--- config.mk ---
export PLATFORM = asap7
export DESIGN_NAME = uart_regfile_loader
export DESIGN_NICKNAME = d
export VERILOG_FILES = /design/src/rtl/uart_regfile_loader_pkg.sv /design/src/rtl/uart_regfile_loader_uart_rx.sv /design/src/rtl/uart_regfile_loader.sv
export SDC_FILE = /design/constraint.sdc
export NUM_CORES = 1
export LEC_CHECK = 0
export CORE_MARGIN = 1
export CORE_UTILIZATION = 40
export CORNER = BC
export CTS_CLUSTER_SIZE = 24
export DETAILED_ROUTE_END_ITERATION = 8
export DONT_BUFFER_PORTS = 1
export PLACE_DENSITY = 0.55
export SLEW_MARGIN = 0
export SYNTH_ARGS = -nofsm -noshare
export SYNTH_HDL_FRONTEND = slang
export SYNTH_SLANG_ARGS = --single-unit
--- constraint.sdc ---
# times in ps, capacitances in fF
create_clock -name clk -period 260 [get_ports clk]
set_input_delay 0 -clock clk [delete_from_list [all_inputs] [get_ports clk]]
set_output_delay 0 -clock clk [all_outputs]
set_load 1 [all_outputs]
--- src/rtl/uart_regfile_loader_pkg.sv ---
// Shared constants and types for the register-file UART link.
//   CLKS_PER_BIT_DEF : default clk cycles per UART bit. The transmit side uses the same value.
//   FRAME_BYTES_DEF  : bytes per frame (x0..x31, 4 bytes each).
//   TIMEOUT_CLKS_DEF : inter-byte idle limit. Used only when REGLOAD_TIMEOUT_EN is defined.
//   rx_state_e       : receive bit-FSM state encoding.
package uart_regfile_loader_pkg;

   localparam int CLKS_PER_BIT_DEF = 104;
   localparam int FRAME_BYTES_DEF  = 128;
   localparam int TIMEOUT_CLKS_DEF = 12000;

   typedef enum logic [1:0] {
      RX_IDLE  = 2'd0,
      RX_START = 2'd1,
      RX_DATA  = 2'd2,
      RX_STOP  = 2'd3
   } rx_state_e;

endpackage

--- src/rtl/uart_regfile_loader_uart_rx.sv ---
// uart_rx: receives 8N1 bytes. A 2-FF synchroniser feeds a start/data/stop bit FSM.
// Optional feature macro: REGLOAD_TIMEOUT_EN. When defined, the module also exports rx_idle.
// Ports:
//   clk, rst  : clock and synchronous active-high reset
//   rx        : async serial input, idle high
//   rx_data   : received byte. It is valid while rx_valid is high and holds until the next data bit.
//   rx_valid  : 1-clk pulse when a byte with a good stop bit completes
//   rx_ferr   : 1-clk pulse when the stop bit is sampled low
//   rx_start  : 1-clk pulse when a start bit is confirmed at mid-bit
//   rx_idle   : (REGLOAD_TIMEOUT_EN only) bit FSM is in IDLE
module uart_rx
   import uart_regfile_loader_pkg::*;
#(
   parameter int CLKS_PER_BIT = CLKS_PER_BIT_DEF
) (
   input  logic       clk,
   input  logic       rst,
   input  logic       rx,
   output logic [7:0] rx_data,
   output logic       rx_valid,
   output logic       rx_ferr,
   output logic       rx_start
`ifdef REGLOAD_TIMEOUT_EN
   ,
   output logic       rx_idle
`endif
);

   localparam int CNT_W = (CLKS_PER_BIT > 2) ? $clog2(CLKS_PER_BIT) : 1;
   localparam int HALF  = (CLKS_PER_BIT / 2 > 0) ? CLKS_PER_BIT / 2 : 1;

   rx_state_e        state_q, state_d;
   logic [CNT_W-1:0] cnt_q, cnt_d;
   logic [2:0]       bit_q, bit_d;
   logic [7:0]       shreg_q, shreg_d;
   logic             sync1_q, sync1_d, sync2_q, sync2_d, prev_q, prev_d;
   logic             valid_q, valid_d, ferr_q, ferr_d, start_q, start_d;

   always_comb begin
      state_d = state_q;
      cnt_d   = cnt_q;
      bit_d   = bit_q;
      shreg_d = shreg_q;
      sync1_d = rx;
      sync2_d = sync1_q;
      prev_d  = sync2_q;
      valid_d = 1'b0;
      ferr_d  = 1'b0;
      start_d = 1'b0;
      case (state_q)
         RX_IDLE: begin
            cnt_d = '0;
            bit_d = '0;
            // Start only on a real falling edge. A line still low after a bad stop bit
            // is ignored until it has gone high again.
            if (prev_q && !sync2_q) state_d = RX_START;
         end
         RX_START: begin
            if (cnt_q == CNT_W'(HALF - 1)) begin
               cnt_d = '0;
               if (!sync2_q) begin
                  state_d = RX_DATA;
                  start_d = 1'b1;
               end else begin
                  state_d = RX_IDLE;   // glitch: no error
               end
            end else begin
               cnt_d = cnt_q + 1'b1;
            end
         end
         RX_DATA: begin
            if (cnt_q == CNT_W'(CLKS_PER_BIT - 1)) begin
               cnt_d   = '0;
               shreg_d = {sync2_q, shreg_q[7:1]};   // LSB first
               bit_d   = bit_q + 1'b1;
               if (bit_q == 3'd7) state_d = RX_STOP;
            end else begin
               cnt_d = cnt_q + 1'b1;
            end
         end
         RX_STOP: begin
            if (cnt_q == CNT_W'(CLKS_PER_BIT - 1)) begin
               // Return to IDLE at mid-stop so the next start edge is not missed.
               cnt_d   = '0;
               state_d = RX_IDLE;
               if (sync2_q) valid_d = 1'b1;
               else         ferr_d  = 1'b1;
            end else begin
               cnt_d = cnt_q + 1'b1;
            end
         end
         default: state_d = RX_IDLE;
      endcase
   end

   always_ff @(posedge clk) begin
      if (rst) begin
         state_q <= RX_IDLE;
         cnt_q   <= '0;
         bit_q   <= '0;
         shreg_q <= '0;
         sync1_q <= 1'b1;
         sync2_q <= 1'b1;
         prev_q  <= 1'b1;
         valid_q <= 1'b0;
         ferr_q  <= 1'b0;
         start_q <= 1'b0;
      end else begin
         state_q <= state_d;
         cnt_q   <= cnt_d;
         bit_q   <= bit_d;
         shreg_q <= shreg_d;
         sync1_q <= sync1_d;
         sync2_q <= sync2_d;
         prev_q  <= prev_d;
         valid_q <= valid_d;
         ferr_q  <= ferr_d;
         start_q <= start_d;
      end
   end

   assign rx_data  = shreg_q;
   assign rx_valid = valid_q;
   assign rx_ferr  = ferr_q;
   assign rx_start = start_q;
`ifdef REGLOAD_TIMEOUT_EN
   assign rx_idle  = (state_q == RX_IDLE);
`endif

endmodule

--- src/rtl/uart_regfile_loader.sv ---
// uart_regfile_loader: packs received UART bytes little-endian into 32-bit words and
// writes them to the register file. A frame of FRAME_BYTES bytes covers x0 upward.
// Optional feature macro: REGLOAD_TIMEOUT_EN. It aborts a partial frame after
// TIMEOUT_CLKS idle clocks between bytes.
// Ports:
//   clk, rst   : clock and synchronous active-high reset
//   rx         : UART serial input, async, idle high
//   write      : 1-clk regfile write strobe. It is never raised for x0.
//   wrAddr     : register index. Holds its value between writes.
//   wrData     : assembled word. Holds its value between writes.
//   busy       : high from the first start bit of a frame until frame end or abort
//   frame_done : 1-clk pulse, issued together with the last write of a frame
//   frame_err  : 1-clk pulse on a stop-bit error or a timeout abort
module uart_regfile_loader
   import uart_regfile_loader_pkg::*;
#(
   parameter int CLKS_PER_BIT = CLKS_PER_BIT_DEF,
   parameter int FRAME_BYTES  = FRAME_BYTES_DEF,
   parameter int TIMEOUT_CLKS = TIMEOUT_CLKS_DEF
) (
   input  logic        clk,
   input  logic        rst,
   input  logic        rx,
   output logic        write,
   output logic [4:0]  wrAddr,
   output logic [31:0] wrData,
   output logic        busy,
   output logic        frame_done,
   output logic        frame_err
);

   localparam int IDX_W = $clog2(FRAME_BYTES);

   logic [7:0] rx_data;
   logic       rx_valid, rx_ferr, rx_start;
   logic       to_abort;

`ifdef REGLOAD_TIMEOUT_EN
   logic rx_idle;
`endif

   uart_rx #(.CLKS_PER_BIT(CLKS_PER_BIT)) u_rx (
      .clk      (clk),
      .rst      (rst),
      .rx       (rx),
      .rx_data  (rx_data),
      .rx_valid (rx_valid),
      .rx_ferr  (rx_ferr),
      .rx_start (rx_start)
`ifdef REGLOAD_TIMEOUT_EN
      ,
      .rx_idle  (rx_idle)
`endif
   );

   logic [IDX_W-1:0] idx_q, idx_d;
   // Only lanes 0..2 are stored. Lane 3 goes straight into the write word.
   logic [23:0]      word_q, word_d;
   logic             write_q, write_d, busy_q, busy_d, done_q, done_d, err_q, err_d;
   logic [4:0]       wr_addr_q, wr_addr_d;
   logic [31:0]      wr_data_q, wr_data_d;

`ifdef REGLOAD_TIMEOUT_EN
   localparam int TO_W = $clog2(TIMEOUT_CLKS + 1);
   logic [TO_W-1:0] to_cnt_q, to_cnt_d;

   // Counts only while a frame is open and the bit FSM waits for a start edge.
   always_comb begin
      to_cnt_d = to_cnt_q;
      to_abort = 1'b0;
      if (rx_valid || !busy_q || !rx_idle) begin
         to_cnt_d = '0;
      end else if (to_cnt_q == TO_W'(TIMEOUT_CLKS - 1)) begin
         to_cnt_d = '0;
         to_abort = 1'b1;
      end else begin
         to_cnt_d = to_cnt_q + 1'b1;
      end
   end

   always_ff @(posedge clk) begin
      if (rst) to_cnt_q <= '0;
      else     to_cnt_q <= to_cnt_d;
   end
`else
   assign to_abort = 1'b0;
`endif

   always_comb begin
      idx_d     = idx_q;
      word_d    = word_q;
      busy_d    = busy_q;
      write_d   = 1'b0;
      wr_addr_d = wr_addr_q;
      wr_data_d = wr_data_q;
      done_d    = 1'b0;
      err_d     = 1'b0;

      if (rx_start) busy_d = 1'b1;

      if (rx_valid) begin
         if (idx_q[1:0] != 2'd3) begin
            word_d[8*idx_q[1:0] +: 8] = rx_data;
         end else if ((idx_q >> 2) != '0) begin
            // x0 is hardwired zero: consume its word but raise no strobe.
            write_d   = 1'b1;
            wr_addr_d = 5'(idx_q >> 2);
            wr_data_d = {rx_data, word_q};
         end
         if (idx_q == IDX_W'(FRAME_BYTES - 1)) begin
            idx_d  = '0;
            done_d = 1'b1;
            busy_d = 1'b0;
         end else begin
            idx_d = idx_q + 1'b1;
         end
      end

      if (rx_ferr || to_abort) begin
         err_d  = 1'b1;
         idx_d  = '0;
         word_d = '0;
         busy_d = 1'b0;
      end
   end

   always_ff @(posedge clk) begin
      if (rst) begin
         idx_q     <= '0;
         word_q    <= '0;
         write_q   <= 1'b0;
         wr_addr_q <= '0;
         wr_data_q <= '0;
         busy_q    <= 1'b0;
         done_q    <= 1'b0;
         err_q     <= 1'b0;
      end else begin
         idx_q     <= idx_d;
         word_q    <= word_d;
         write_q   <= write_d;
         wr_addr_q <= wr_addr_d;
         wr_data_q <= wr_data_d;
         busy_q    <= busy_d;
         done_q    <= done_d;
         err_q     <= err_d;
      end
   end

   assign write      = write_q;
   assign wrAddr     = wr_addr_q;
   assign wrData     = wr_data_q;
   assign busy       = busy_q;
   assign frame_done = done_q;
   assign frame_err  = err_q;

endmodule

## Yosys cells after proc, flatten, opt, wreduce, memory -nomap -nowiden

Cells that the tools add are included.

| cells by class | value |
|---|---|
| $add $sub $neg | 4 |
| equal/unequal tests | 13 |
| shift operators | 2 |
| muxes and demuxes | 22 |
| bitwise logic cells | 6 |
| reductions and logical operators | 16 |

Operator list:

| kind | number |
|---|---|
| negation 5 -> 34 bit | 1 |
| variable shift 8 x 34 -> 24 bit (first input constant) | 1 |
| indexed part select 8 x 34 -> 24 bit | 1 |
| bitwise mux 24 bit | 1 |
| two-way mux 7 bit | 3 |
| one-hot mux 7 bit (3 select lines) | 1 |
| adder 7 x 1 -> 7 bit (second input constant) | 2 |
| == test 7 bit (second input constant) | 2 |
| two-way mux 2 bit | 6 |
| != test 2 x 1 -> 1 bit (second input constant) | 5 |
| OR reduction 3 bit | 3 |
| two-way mux 1 bit | 8 |
| one-hot mux 2 bit (4 select lines) | 1 |
| == test 7 x 6 -> 1 bit (second input constant) | 1 |
| nonzero test 7 bit | 1 |
| NOT 1 bit | 6 |
| one-hot mux 3 bit (2 select lines) | 1 |
| AND reduction 2 bit | 3 |
| OR reduction 2 bit | 3 |
| AND reduction 5 bit | 1 |
| == test 2 bit (second input constant) | 2 |
| adder 3 x 1 -> 3 bit (second input constant) | 1 |
| == test 3 bit (second input constant) | 1 |
| two-way mux 3 bit | 1 |
| other kinds (7) | 7 |

| word-level totals | value |
|---|---|
| bits in registers | 98 |
| bits of input ports | 3 |
| output and inout port bits | 41 |
| word-level logic and storage cells | 81 |

## Longest topological paths before layout

Gate-level depths: netlist (run 1).

| depth | value |
|---|---|
| depth after elaboration | 4 |
| mapped depth | 6 |
| depth with buffers taken out | 4 |

## Cells and area by module

A second synthesis (run 1) with hierarchy kept.

| second synthesis, totals | value |
|---|---|
| cell total of the unflattened synthesis | 449 |
| area total of the unflattened synthesis | 59.311 sq um |

Modules (own cells, without submodules):

| module | times used | cells an instance | area each (sq um) | sequential area each (sq um) |
|---|---|---|---|---|
| uart_regfile_loader | 1 | 318 | 41.684 | 20.995 |
| uart_rx | 1 | 131 | 17.627 | 7.582 |

## Least setup slack after synthesis (run 1)

Ideal clock, no wire load.

| timing path | value |
|---|---|
| kind | reg2reg |
| start point | register u_rx.cnt_q[1] |
| end point | register u_rx.shreg_q[5], in the netlist u_rx.rx_data[5] |
| library setup time | 15.2 ps |
| data arrival time | 173.5 ps |
| required time | 244.8 ps |
| path slack | 71.3 ps |
| stages on the path, launching flop included | 6 |
| buffers on the path | 1 |
| period minus slack after synthesis | 188.7 ps |
| cell sequence | DFFHQNx1 > OR3x2 > OR5x1 > BUFx6f > NAND2x1 > OA211x2 |

| on the way | value |
|---|---|
| word-level cells in the longest chain between the ends | 2 |

Ends and longest elaborated chain:

| item | RTL line | RTL |
|---|---|---|
| from (decl) | uart_regfile_loader_uart_rx.sv:33 | `logic [CNT_W-1:0] cnt_q, cnt_d;` |
| from (signal assigned) | uart_regfile_loader_uart_rx.sv:110 | `cnt_q <= cnt_d;` |
| == test 7 bit | uart_regfile_loader_uart_rx.sv:72 | `if (cnt_q == CNT_W'(CLKS_PER_BIT - 1)) begin` |
| AND reduction 2 bit (no source line) | -- |  |
| to (signal assigned) | uart_regfile_loader_uart_rx.sv:112 | `shreg_q <= shreg_d;` |
| to (decl) | uart_regfile_loader_uart_rx.sv:35 | `logic [7:0] shreg_q, shreg_d;` |

Every way passes these cells.
A chain may end at the register's enable or synchronous reset.

## Final worst setup path (run 1)

| timing path | value |
|---|---|
| start point | register u_rx.cnt_q[0] |
| end point | register u_rx.shreg_q[4], in the netlist u_rx.rx_data[4] |

Same word-level chain as after synthesis.

==> qor.yml, run 1 <==
power_density_mw_per_mm2: 15800
final_layout_size_suffix_gt1_frac: 0.317
postRouteAntennaNets: 0
cts.root.buffer_cell: "BUFx4_ASAP7_75t_R"
worstPathRequired_ps: 302
register_area_share_after_synthesis: 0.490
critical_path.endpoint: "u_rx.rx_data[4]"
sinks_on_clock_net: 98
synth_largest_area_cell: "DFFHQNx1_ASAP7_75t_R"
maxCapViolations: 0
timing.critical_path.max_delay_family: "simple AND/OR/NAND/NOR gates"
power.ir.vdd_worst_v: 0.00341
area.growth.synth_to_final_pct: 5.97
vias_in_the_first_global_route: 3180
fmaxAchievable_mhz: 4880
path_buf_inv: 0
finish.cell_count_without_fillers: 524
setup_failing_eps_final: 0
cp_cell_sequence: "OR3x2 -> OR5x1 -> NAND2x1 -> OA211x2"
place.gp.congestion: 0.513
synth.top_cell.area_share: 0.490
synth_cells: 435
drt-pass1-iter-count: 3
finalHoldWorstSlack_ps: 5.05
routed_wirelength_um: 946
chipWidth_um: 14.1
synth.top_cells.by_area: "DFFHQNx1_ASAP7_75t_R, OA211x2_ASAP7_75t_R, NAND2x1_ASAP7_75t_R"
max_stage_delay_ps: 62
setup_total_negative_slack_ps: 0
dominantRegCellSynth: "DFFHQNx1_ASAP7_75t_R"
grt_first_pass_wirelength_um: 1520
m3_routed_wirelength_um: 450
synth-async-reset-ratio: 0
post_synth_instance_area_um2: 58.3
die_height_um: 14.1
reg2regPathDepth: 4
maxSlewViolCount: 0
finalWorstPathRequiredPeriod_ps: 205
cts-htree-levels: 3
yosys_warnings: 1
grt-ovfl-total: 0
port-buffer-count: 0
dpl.hpwl_um: 640
destination_of_the_worst_register_to_register_timing_path: "u_rx.rx_data[4]"
crit_arrival_ps: 247
critical_path_cell_count: 4
timing.setup.critical_path_class: "register to register"
synthMostInstantiatedCell: "DFFHQNx1_ASAP7_75t_R"
num_vias: 3460
slew-limit-headroom: 0.680
tightestPinTransition_ps: 102
tritoncts.num_buffers: 9
drtIter0Drc: 140
cts_tree: "built"
startpoint_type: "register"
grt_max_degree: 34
multi_input_comb_area_um2: 23.9
floorplan.initialDensity: 0.408
syn_area_per_cell_um2: 0.134
floorplan.core_area_um2: 143
die_area_um2: 198
remaining_drc_errors: 0
via_per_inst: 6.60
totalPowerFinal_uw: 975
skew_ps: 3.76
antenna_cells_inserted: 0
hold_viol_final: 0
rsz_0062_raised_after_global_routing: "false"
topRoutingLayerUsed: "M5"
layout.area.seq_um2: 28.6
wl_m4_um: 49
end_kind: "register"
m2Wirelength_um: 405
synth_seq_cells: 98
critical_path.reg2reg.startpoint: "u_rx.cnt_q[0]"
crit_path_start: "u_rx.cnt_q[0]"
clk_transition_reported_paths_ps: 20
power_leakage_uw: 0.0402
synth_top_cells_by_count: "DFFHQNx1_ASAP7_75t_R, INVx1_ASAP7_75t_R, OA211x2_ASAP7_75t_R"
crit_path_max_fanout: 12
grtUsageTotal: 0.0604
route.detailed.wl_per_inst_um: 1.81
fillers: 697
regToRegSetupSlack_ps: 55
syn_nets: 438
place.detailed.instances: 497
utilization: 0.432
clk-insertion-delay-late_ps: 50
synth.distinct_cells: 31
design.final.nets: 434
number_of_standard_cell_rows_in_the_floorplan: 44
fin_crit_sh: 0.789
min_path_type: "input port to register"
status: "finished clean"
top_level_ports: 44
maximum_clock_insertion_buffer_count: 2
timing.critical_path.slowest_stage_cell: "OR5x1_ASAP7_75t_R"
## layer usage
| layer | vias up | track usage |
|---|---|---|
| M7 | - | 0 |
| M5 | 0 | 0.0256 |
| M3 | 116 | 0.120 |
| M1 | 1440 | - |
| M6 | 0 | 0 |
| M4 | 43 | 0.0172 |
| M2 | 1861 | 0.132 |
## state kept, by name, indices dropped and copies added (netlist names), 2 cells and up
register and count:
u_rx.rx_data 8, word_q 24, wrData 32, u_rx.cnt_q 7, u_rx.bit_q 3, idx_q 7, wrAddr 5, u_rx.state_q 2
## worst min-delay path by stage
stage / from / end / slack, ps / depth (start not counted)
2_1_floorplan: rx / u_rx.sync1_q / 5 / 1
3_3_place_gp: rst / frame_err / -3 / 1
3_5_place_dp: rst / frame_err / -3 / 1
4_1_cts: rst / frame_done / 4 / 5
5_1_grt: rst / frame_done / 5 / 5
6_report: rst / frame_done / 5 / 5
## final cells by class
cell class              count  area share
clock buffers              14      0.0326
clock inverters             2     0.00236
inverters                  76      0.0538
multi-input cells         229       0.386
flip-flops and latches     98       0.462
well taps                  88      0.0415
repair buffers             17      0.0215
## tightest hold or removal path, cell delays in order
cell and delay (ps):
BUFx2_ASAP7_75t_R 10, BUFx2_ASAP7_75t_R 11, BUFx2_ASAP7_75t_R 14, BUFx2_ASAP7_75t_R 20, NOR2x1_ASAP7_75t_R 10
## timing repair
action / in CTS / in global routing
hold endpoints to repair: 40 / 0
resized for setup: 0 / 0
setup endpoints to repair: 0 / 0
setup buffers: 0 / 0
hold buffers: 11 / 0
## layout by cell type (no fill, tap or decap), types with 2 or more instances in the layout
master,instances
AND2x2_ASAP7_75t_R,9
OAI22x1_ASAP7_75t_R,2
OAI21x1_ASAP7_75t_R,3
AND4x1_ASAP7_75t_R,3
AO21x1_ASAP7_75t_R,2
BUFx4_ASAP7_75t_R,9
BUFx2_ASAP7_75t_R,12
INVx3_ASAP7_75t_R,2
OA31x2_ASAP7_75t_R,2
BUFx3_ASAP7_75t_R,6
DFFHQNx1_ASAP7_75t_R,98
OR2x2_ASAP7_75t_R,6
AND3x1_ASAP7_75t_R,14
NAND2x1_ASAP7_75t_R,51
OA211x2_ASAP7_75t_R,71
BUFx12_ASAP7_75t_R,2
AND5x1_ASAP7_75t_R,3
INVx1_ASAP7_75t_R,76
NOR2x1_ASAP7_75t_R,10
OR3x1_ASAP7_75t_R,28
OA21x2_ASAP7_75t_R,9
OR5x1_ASAP7_75t_R,3
XOR2x2_ASAP7_75t_R,3
## cells by family after synthesis
family	count (synthesis)	share of synthesized area
and+or+nand+nor	134	0.213
buffers and inverters	108	0.101
DFF	98	0.490
AOI/OAI and AO/OA	92	0.188
xor gates and xnor gates	3	0.00825
## metrics by stage
stage	instance area, um^2	setup WS [ps]
6_report	61.8	54.9
5_1_grt	61.8	47.4
4_1_cts	61.8	55.0
3_5_place_dp	58.8	53.3
3_3_place_gp	58.8	56.8
2_1_floorplan	58.3	71.3
## power by group
group          switching, uW  internal (uW)
registers               1.42            565
clock network            190            204
logic                   9.56           4.98
Power figures use the tool's default switching activity.
==> run 2: changes to the inputs <==
Settings changed: ABC_AREA from default to 1.
Clock period 260 ps to 213 ps, I/O delays scaled along.
==> run 2 against run 1 <==
Net effect: die area rose by 7.1%; clock skew fell by 0.33 ps; largest power group unchanged; synthesized cell count rose by 8.5%; total power rose by 34%; worst setup slack got worse by 32 ps; sequential power rose by 23%; critical path depth rose by 2; clock-buffer cell count rose by 1; worst hold slack improved by 1.7 ps; combinational power rose to 6.5 times the previous value; largest cell class unchanged; sequential share of layout area fell by 3.4 points.
==> qor.yml, run 2 <==
status: "finished clean"
clk-insertion-delay-late_ps: 49  # about the same
place.gp.congestion: 0.509  # -0.68%
power_leakage_uw: 0.0402  # about the same
port-buffer-count: 0  # unchanged
grtUsageTotal: 0.0590  # -0.00138
maximum_clock_insertion_buffer_count: 2  # unchanged
finalWorstPathRequiredPeriod_ps: 191  # -14.6 ps
power.ir.vdd_worst_v: 0.00457  # +34%
maxCapViolations: 0  # unchanged
vias_in_the_first_global_route: 3444  # +8.3%
min_path_type: "input port to register"
wl_m4_um: 51  # +4.1%
synth.distinct_cells: 32  # +3.2%
mostFrequentLayoutCell: "DFFHQNx1_ASAP7_75t_R"
synth-async-reset-ratio: 0  # unchanged
top_level_ports: 44  # unchanged
timing.setup.critical_path_class: "register to register"
cts_tree: "built"
register_area_share_after_synthesis: 0.452  # -0.0378
synthMostInstantiatedCell: "DFFHQNx1_ASAP7_75t_R"
maxSlewViolCount: 0  # unchanged
hold_viol_final: 0  # unchanged
chipWidth_um: 14.6  # +3.5%
m2Wirelength_um: 407  # +0.49%
synth_top_cells_by_count: "DFFHQNx1_ASAP7_75t_R, INVx1_ASAP7_75t_R, OA21x2_ASAP7_75t_R"
dpl.hpwl_um: 678  # +5.9%
startpoint_type: "register"
layout.cells.most_common_list: "DFFHQNx1_ASAP7_75t_R, INVx1_ASAP7_75t_R, OA21x2_ASAP7_75t_R, OAI21x1_ASAP7_75t_R, AOI21x1_ASAP7_75t_R"
clk_transition_reported_paths_ps: 21  # about the same
num_vias: 3595  # +3.9%
die_height_um: 14.6  # +3.5%
largest_reg_flops: 32  # unchanged
area.growth.synth_to_final_pct: 5.54
via_per_inst: 6.23  # -5.6%
floorplan.initialDensity: 0.406  # -0.00155
grt-ovfl-total: 0  # unchanged
yosys_warnings: 1  # unchanged
power_density_mw_per_mm2: 19600  # +24%
cts.root.buffer_cell: "BUFx4_ASAP7_75t_R"
fmaxAchievable_mhz: 5250  # +7.6%
drtIter0Drc: 99  # -29%
synth_seq_cells: 98  # unchanged
antenna_cells_inserted: 0  # unchanged
drt-pass1-iter-count: 2  # -1
synth_largest_area_cell: "DFFHQNx1_ASAP7_75t_R"
synth.top_cell.area_share: 0.452  # -0.0378
worstPathRequired_ps: 250  # -52 ps
routed_wirelength_um: 957  # +1.2%
postRouteAntennaNets: 0  # unchanged
crit_arrival_ps: 228  # -19 ps
sinks_on_clock_net: 98  # unchanged
fin_crit_sh: 0.895  # +0.106
fillers: 783  # +12%
grt_max_degree: 54  # +59%
tritoncts.num_buffers: 9  # unchanged
synth.top_cells.by_area: "DFFHQNx1_ASAP7_75t_R, OA21x2_ASAP7_75t_R, OAI21x1_ASAP7_75t_R"
crit_path_max_fanout: 30  # +18
grt_first_pass_wirelength_um: 1600  # +5.5%
tightestPinTransition_ps: 113  # +10.5 ps
synth_cells: 472  # +8.5%
utilization: 0.429  # -0.00342
skew_ps: 3.43  # -0.332 ps
dominantRegCellSynth: "DFFHQNx1_ASAP7_75t_R"
m3_routed_wirelength_um: 467  # +3.8%
post-cts-setup-buffer-count: 0  # unchanged
post_synth_instance_area_um2: 63.2  # +8.4%
syn_area_per_cell_um2: 0.134  # -0.14%
final_layout_size_suffix_gt1_frac: 0.276  # -0.0402
setup_ws_ps: 22.4  # -32.4 ps
design.final.nets: 483  # +11%
die_area_um2: 212  # +7.1%
slew-limit-headroom: 0.647  # -0.0327
pre_cts_ws_ps: 29.5  # -23.8 ps
setup_failing_eps_final: 0  # unchanged
setup_total_negative_slack_ps: 0  # unchanged
rsz_0062_raised_after_global_routing: "false"
cts-htree-levels: 3  # unchanged
route.detailed.wl_per_inst_um: 1.66  # -8.1%
syn_nets: 475  # +8.4%
remaining_drc_errors: 0  # unchanged
number_of_standard_cell_rows_in_the_floorplan: 46  # +4.5%
floorplan.core_area_um2: 156  # +8.8%
end_kind: "register"
## run 2: kinds of logic after synthesis
group	after synthesis	synth area share
AOI/OAI and AO/OA	157	0.272
and+or+nand+nor	94	0.145
buffers and inverters	119	0.120
xor gates and xnor gates	4	0.0102
DFF	98	0.452
## run 2: final timing paths
path	start	cells after the start	to	slack, ps
worst max register to register	idx_q[0]	6	wrData[26]	22
worst min register to register	u_rx.sync1_q	1	u_rx.prev_d	31
worst max-delay path	idx_q[0]	6	wrData[26]	22
worst min-delay path	rst	5	u_rx.state_q[1]	7
## run 2: routing by layer
layer	share of wire	GRT usage
M3	0.49	0.117
M5	0.031	0.0207
M6	0	0
M2	0.43	0.132
M4	0.053	0.0178
M7	0	0
## run 2: power breakdown
part	switching [uW]	internal, uW
clock	237	274
sequential	5.36	694
combinational	58.9	36.2
## run 2: area by class of cell
class / instances / area [um^2] / share of cell area
Tap cell: 92 / 2.68 / 0.0402
Multi-Input combinational cell: 255 / 27.0 / 0.405
Inverter: 97 / 4.37 / 0.0656
Clock inverter: 1 / 0.102 / 0.00153
Sequential cell: 98 / 28.6 / 0.429
Clock buffer: 15 / 2.20 / 0.0330
Timing Repair Buffer: 19 / 1.74 / 0.0260
## run 2: through the flow
step | hold WS (ps) | cells | total power [uW] | instance area (um^2)
after floorplan | 4.55 | 472 | 818 | 63.2
after global placement | -3.98 | 550 | 817 | 63.6
after detailed placement | -3.96 | 550 | 817 | 63.6
after CTS | 4.83 | 577 | 1310 | 66.7
after global routing | 7.37 | 577 | 1330 | 66.7
final | 6.73 | 577 | 1310 | 66.7
## run 2: what timing repair did
item | 4_1_cts | 5_1_grt
hold buffers | 11 | 0
endpoints found under the hold margin | 64 | 0
gates resized for setup | 0 | 0
## run 2: critical path, stage by stage, from the launching register on
cell and delay [ps]:
DFFHQNx1_ASAP7_75t_R 55, NOR2x2_ASAP7_75t_R 21, NAND2x2_ASAP7_75t_R 13, AO21x2_ASAP7_75t_R 20
BUFx6f_ASAP7_75t_R 20, OAI21x1_ASAP7_75t_R 14, AOI21x1_ASAP7_75t_R 12
==> run 3: changes to the inputs <==
Settings changed: GPL_TIMING_DRIVEN from default to 0, REMOVE_ABC_BUFFERS from default to 1.
==> run 3 against run 2 <==
Net effect: flip-flop and latch count did not move; first-iteration DRC count fell by 37%; worst hold slack got worse by 2.6 ps; combinational power barely moved; critical path depth fell by 2; highest routed layer unchanged; clock-buffer cell count fell by 1; cell area fell by 1.2%; routed wire length rose by 7.1%; largest power group unchanged; sequential share of layout area rose by 0.51 points.
==> qor.yml, run 3 (synthesis gave the netlist of run 2 again) <==
startpoint_type: "register"
totalPowerFinal_uw: 1280  # -1.8%
fmaxAchievable_mhz: 5120  # -2.5%
placement.cell_area_um2: 62.7  # -1.5%
sinks_on_clock_net: 98  # unchanged
cell_internal_pwr_uw: 982  # -2.2%
maxSlewViolCount: 0  # unchanged
power_leakage_uw: 0.0387  # -3.9%
postRouteAntennaNets: 0  # unchanged
combinational_share_of_power: 0.074  # about the same
vias_in_the_first_global_route: 3577  # +3.9%
m3_routed_wirelength_um: 486  # +4.1%
die_area_um2: 212  # unchanged
max_stage_delay_ps: 72  # +17 ps
skew_ps: 3.47  # +0.0428 ps
largest_reg_flops: 32  # unchanged
power.sequential.fraction: 0.548  # +0.013
cp_cell_sequence: "NOR2x2 -> NAND2x2 -> AO21x1 -> AOI21x1"
floorplan.core_area_um2: 156  # unchanged
crit_arrival_ps: 232  # +5 ps
grt_first_pass_wirelength_um: 1700  # +6.1%
grt_max_degree: 55  # +1.9%
grt-ovfl-total: 0  # unchanged
clk_transition_reported_paths_ps: 21  # about the same
multi_input_comb_area_um2: 27.3  # +1.1%
cts.root.buffer_cell: "BUFx4_ASAP7_75t_R"
setup_failing_eps_final: 0  # unchanged
tightestPinTransition_ps: 248  # +135 ps
design.final.nets: 478  # -1.0%
grtUsageTotal: 0.0632  # +0.00424
num_vias: 3628  # +0.92%
cts_tree: "built"
maximum_clock_insertion_buffer_count: 2  # unchanged
top_level_ports: 44  # unchanged
clk-insertion-delay-late_ps: 49  # about the same
m2Wirelength_um: 444  # +9.1%
finish.cell_count_without_fillers: 572  # -0.87%
p_clk_frac: 0.378  # -0.014
hold_viol_final: 0  # unchanged
rsz_0062_raised_after_global_routing: "false"
min_path_type: "input port to register"
net_switching_share_of_the_total_power: 0.234  # +0.00284
tritoncts.num_buffers: 9  # unchanged
antenna_cells_inserted: 0  # unchanged
final_layout_size_suffix_gt1_frac: 0.267  # -0.00962
topRoutingLayerUsed: "M5"
finalWorstPathRequiredPeriod_ps: 195  # +4.84 ps
layout.area.seq_um2: 28.6  # unchanged
power_density_mw_per_mm2: 19400  # -0.64%
slew-limit-headroom: 0.224  # -0.423
die_height_um: 14.6  # unchanged
layout.cells.most_common_list: "DFFHQNx1_ASAP7_75t_R, INVx1_ASAP7_75t_R, OA21x2_ASAP7_75t_R, OAI21x1_ASAP7_75t_R, AOI21x1_ASAP7_75t_R"
end_kind: "register"
timing.setup.critical_path_class: "register to register"
place.gp.congestion: 0.509  # about the same
wl_m4_um: 47  # -7.8%
maxCapViolations: 0  # unchanged
area.growth.synth_to_final_pct: 4.29
worstPathRequired_ps: 250  # about the same
number_of_standard_cell_rows_in_the_floorplan: 46  # unchanged
floorplan.initialDensity: 0.406  # unchanged
setup_total_negative_slack_ps: 0  # unchanged
status: "finished clean"
place.detailed.instances: 542  # -1.5%
p_sw_uw: 300  # -0.60%
remaining_drc_errors: 0  # unchanged
timing.critical_path.slowest_stage_cell: "AO21x1_ASAP7_75t_R"
drtIter0Drc: 62  # -37%
cts-htree-levels: 3  # unchanged
mostFrequentLayoutCell: "DFFHQNx1_ASAP7_75t_R"
drt-pass1-iter-count: 2  # unchanged
chipWidth_um: 14.6  # unchanged
routed_wirelength_um: 1030  # +7.1%
fin_crit_sh: 0.917  # +0.0227
dpl.hpwl_um: 636  # -6.1%
power.ir.vdd_worst_v: 0.00380  # -17%
fillers: 773  # -1.3%
via_per_inst: 6.34  # +1.8%
port-buffer-count: 0  # unchanged
crit_path_max_fanout: 18  # -40%
post-route-cell-area_um2: 65.9  # -1.2%
post-cts-setup-buffer-count: 0  # unchanged
route.detailed.wl_per_inst_um: 1.79  # +8.0%
[run 3: repair_timing]
item / CTS / global route
endpoints found under the setup margin: 38 / 0
resized for setup: 2 / 0
endpoints found under the hold margin: 10 / 0
hold buffers: 11 / 0
[run 3: power groups by stage]
| stage | registers [uW] | clock network [uW] | logic (uW) |
|---|---|---|---|
| after global routing | 702 | 508 | 100 |
| after CTS | 702 | 491 | 95.5 |
| after floorplan | 730 | 0 | 80.7 |
| final | 702 | 485 | 95.2 |
| after global placement | 731 | 0 | 89.5 |
| after detailed placement | 730 | 0 | 90.1 |
[run 3: cell type report]
class,instances,area share
tap,92,0.0407
inverter,97,0.0664
clock buffer,14,0.0305
clock inverter,2,0.00221
multi-input combinational,258,0.414
timing repair buffer,11,0.0122
sequential,98,0.434
[run 3: worst max-delay path, delay by kind of cell, from the launching register on]
family / cells / cell delay [ps]
AO/OA/AOI/OAI: 2 / 92
flip-flops: 1 / 54
AND/OR/NAND/NOR: 2 / 33
[run 3: metrics by stage]
step / hold WS (ps) / utilization / worst slack, ps
after global routing: 3.57 / 0.424 / 5.20
after global placement: -4.24 / 0.403 / -55.8
final: 4.08 / 0.424 / 17.6
after CTS: 2.23 / 0.424 / 16.1
after floorplan: -5.27 / - / -36.9
after detailed placement: -4.24 / 0.403 / -62.7
[run 3: metal layers]
| metal | vias up | GRT usage |
|---|---|---|
| M1 | 1511 | - |
| M2 | 1973 | 0.138 |
| M3 | 101 | 0.126 |
| M4 | 43 | 0.0155 |
| M5 | 0 | 0.0292 |
| M6 | 0 | 0 |
| M7 | - | 0 |
[run 3: final timing paths]
check,startpoint,endpoint,slack (ps),cells after the start
worst max register to register,idx_q[0],wrData[18],18,4
worst max-delay path,idx_q[0],wrData[18],18,4
worst min register to register,u_rx.sync1_q,u_rx.prev_d,31,1
worst min-delay path,rst,u_rx.state_q[0],4,5
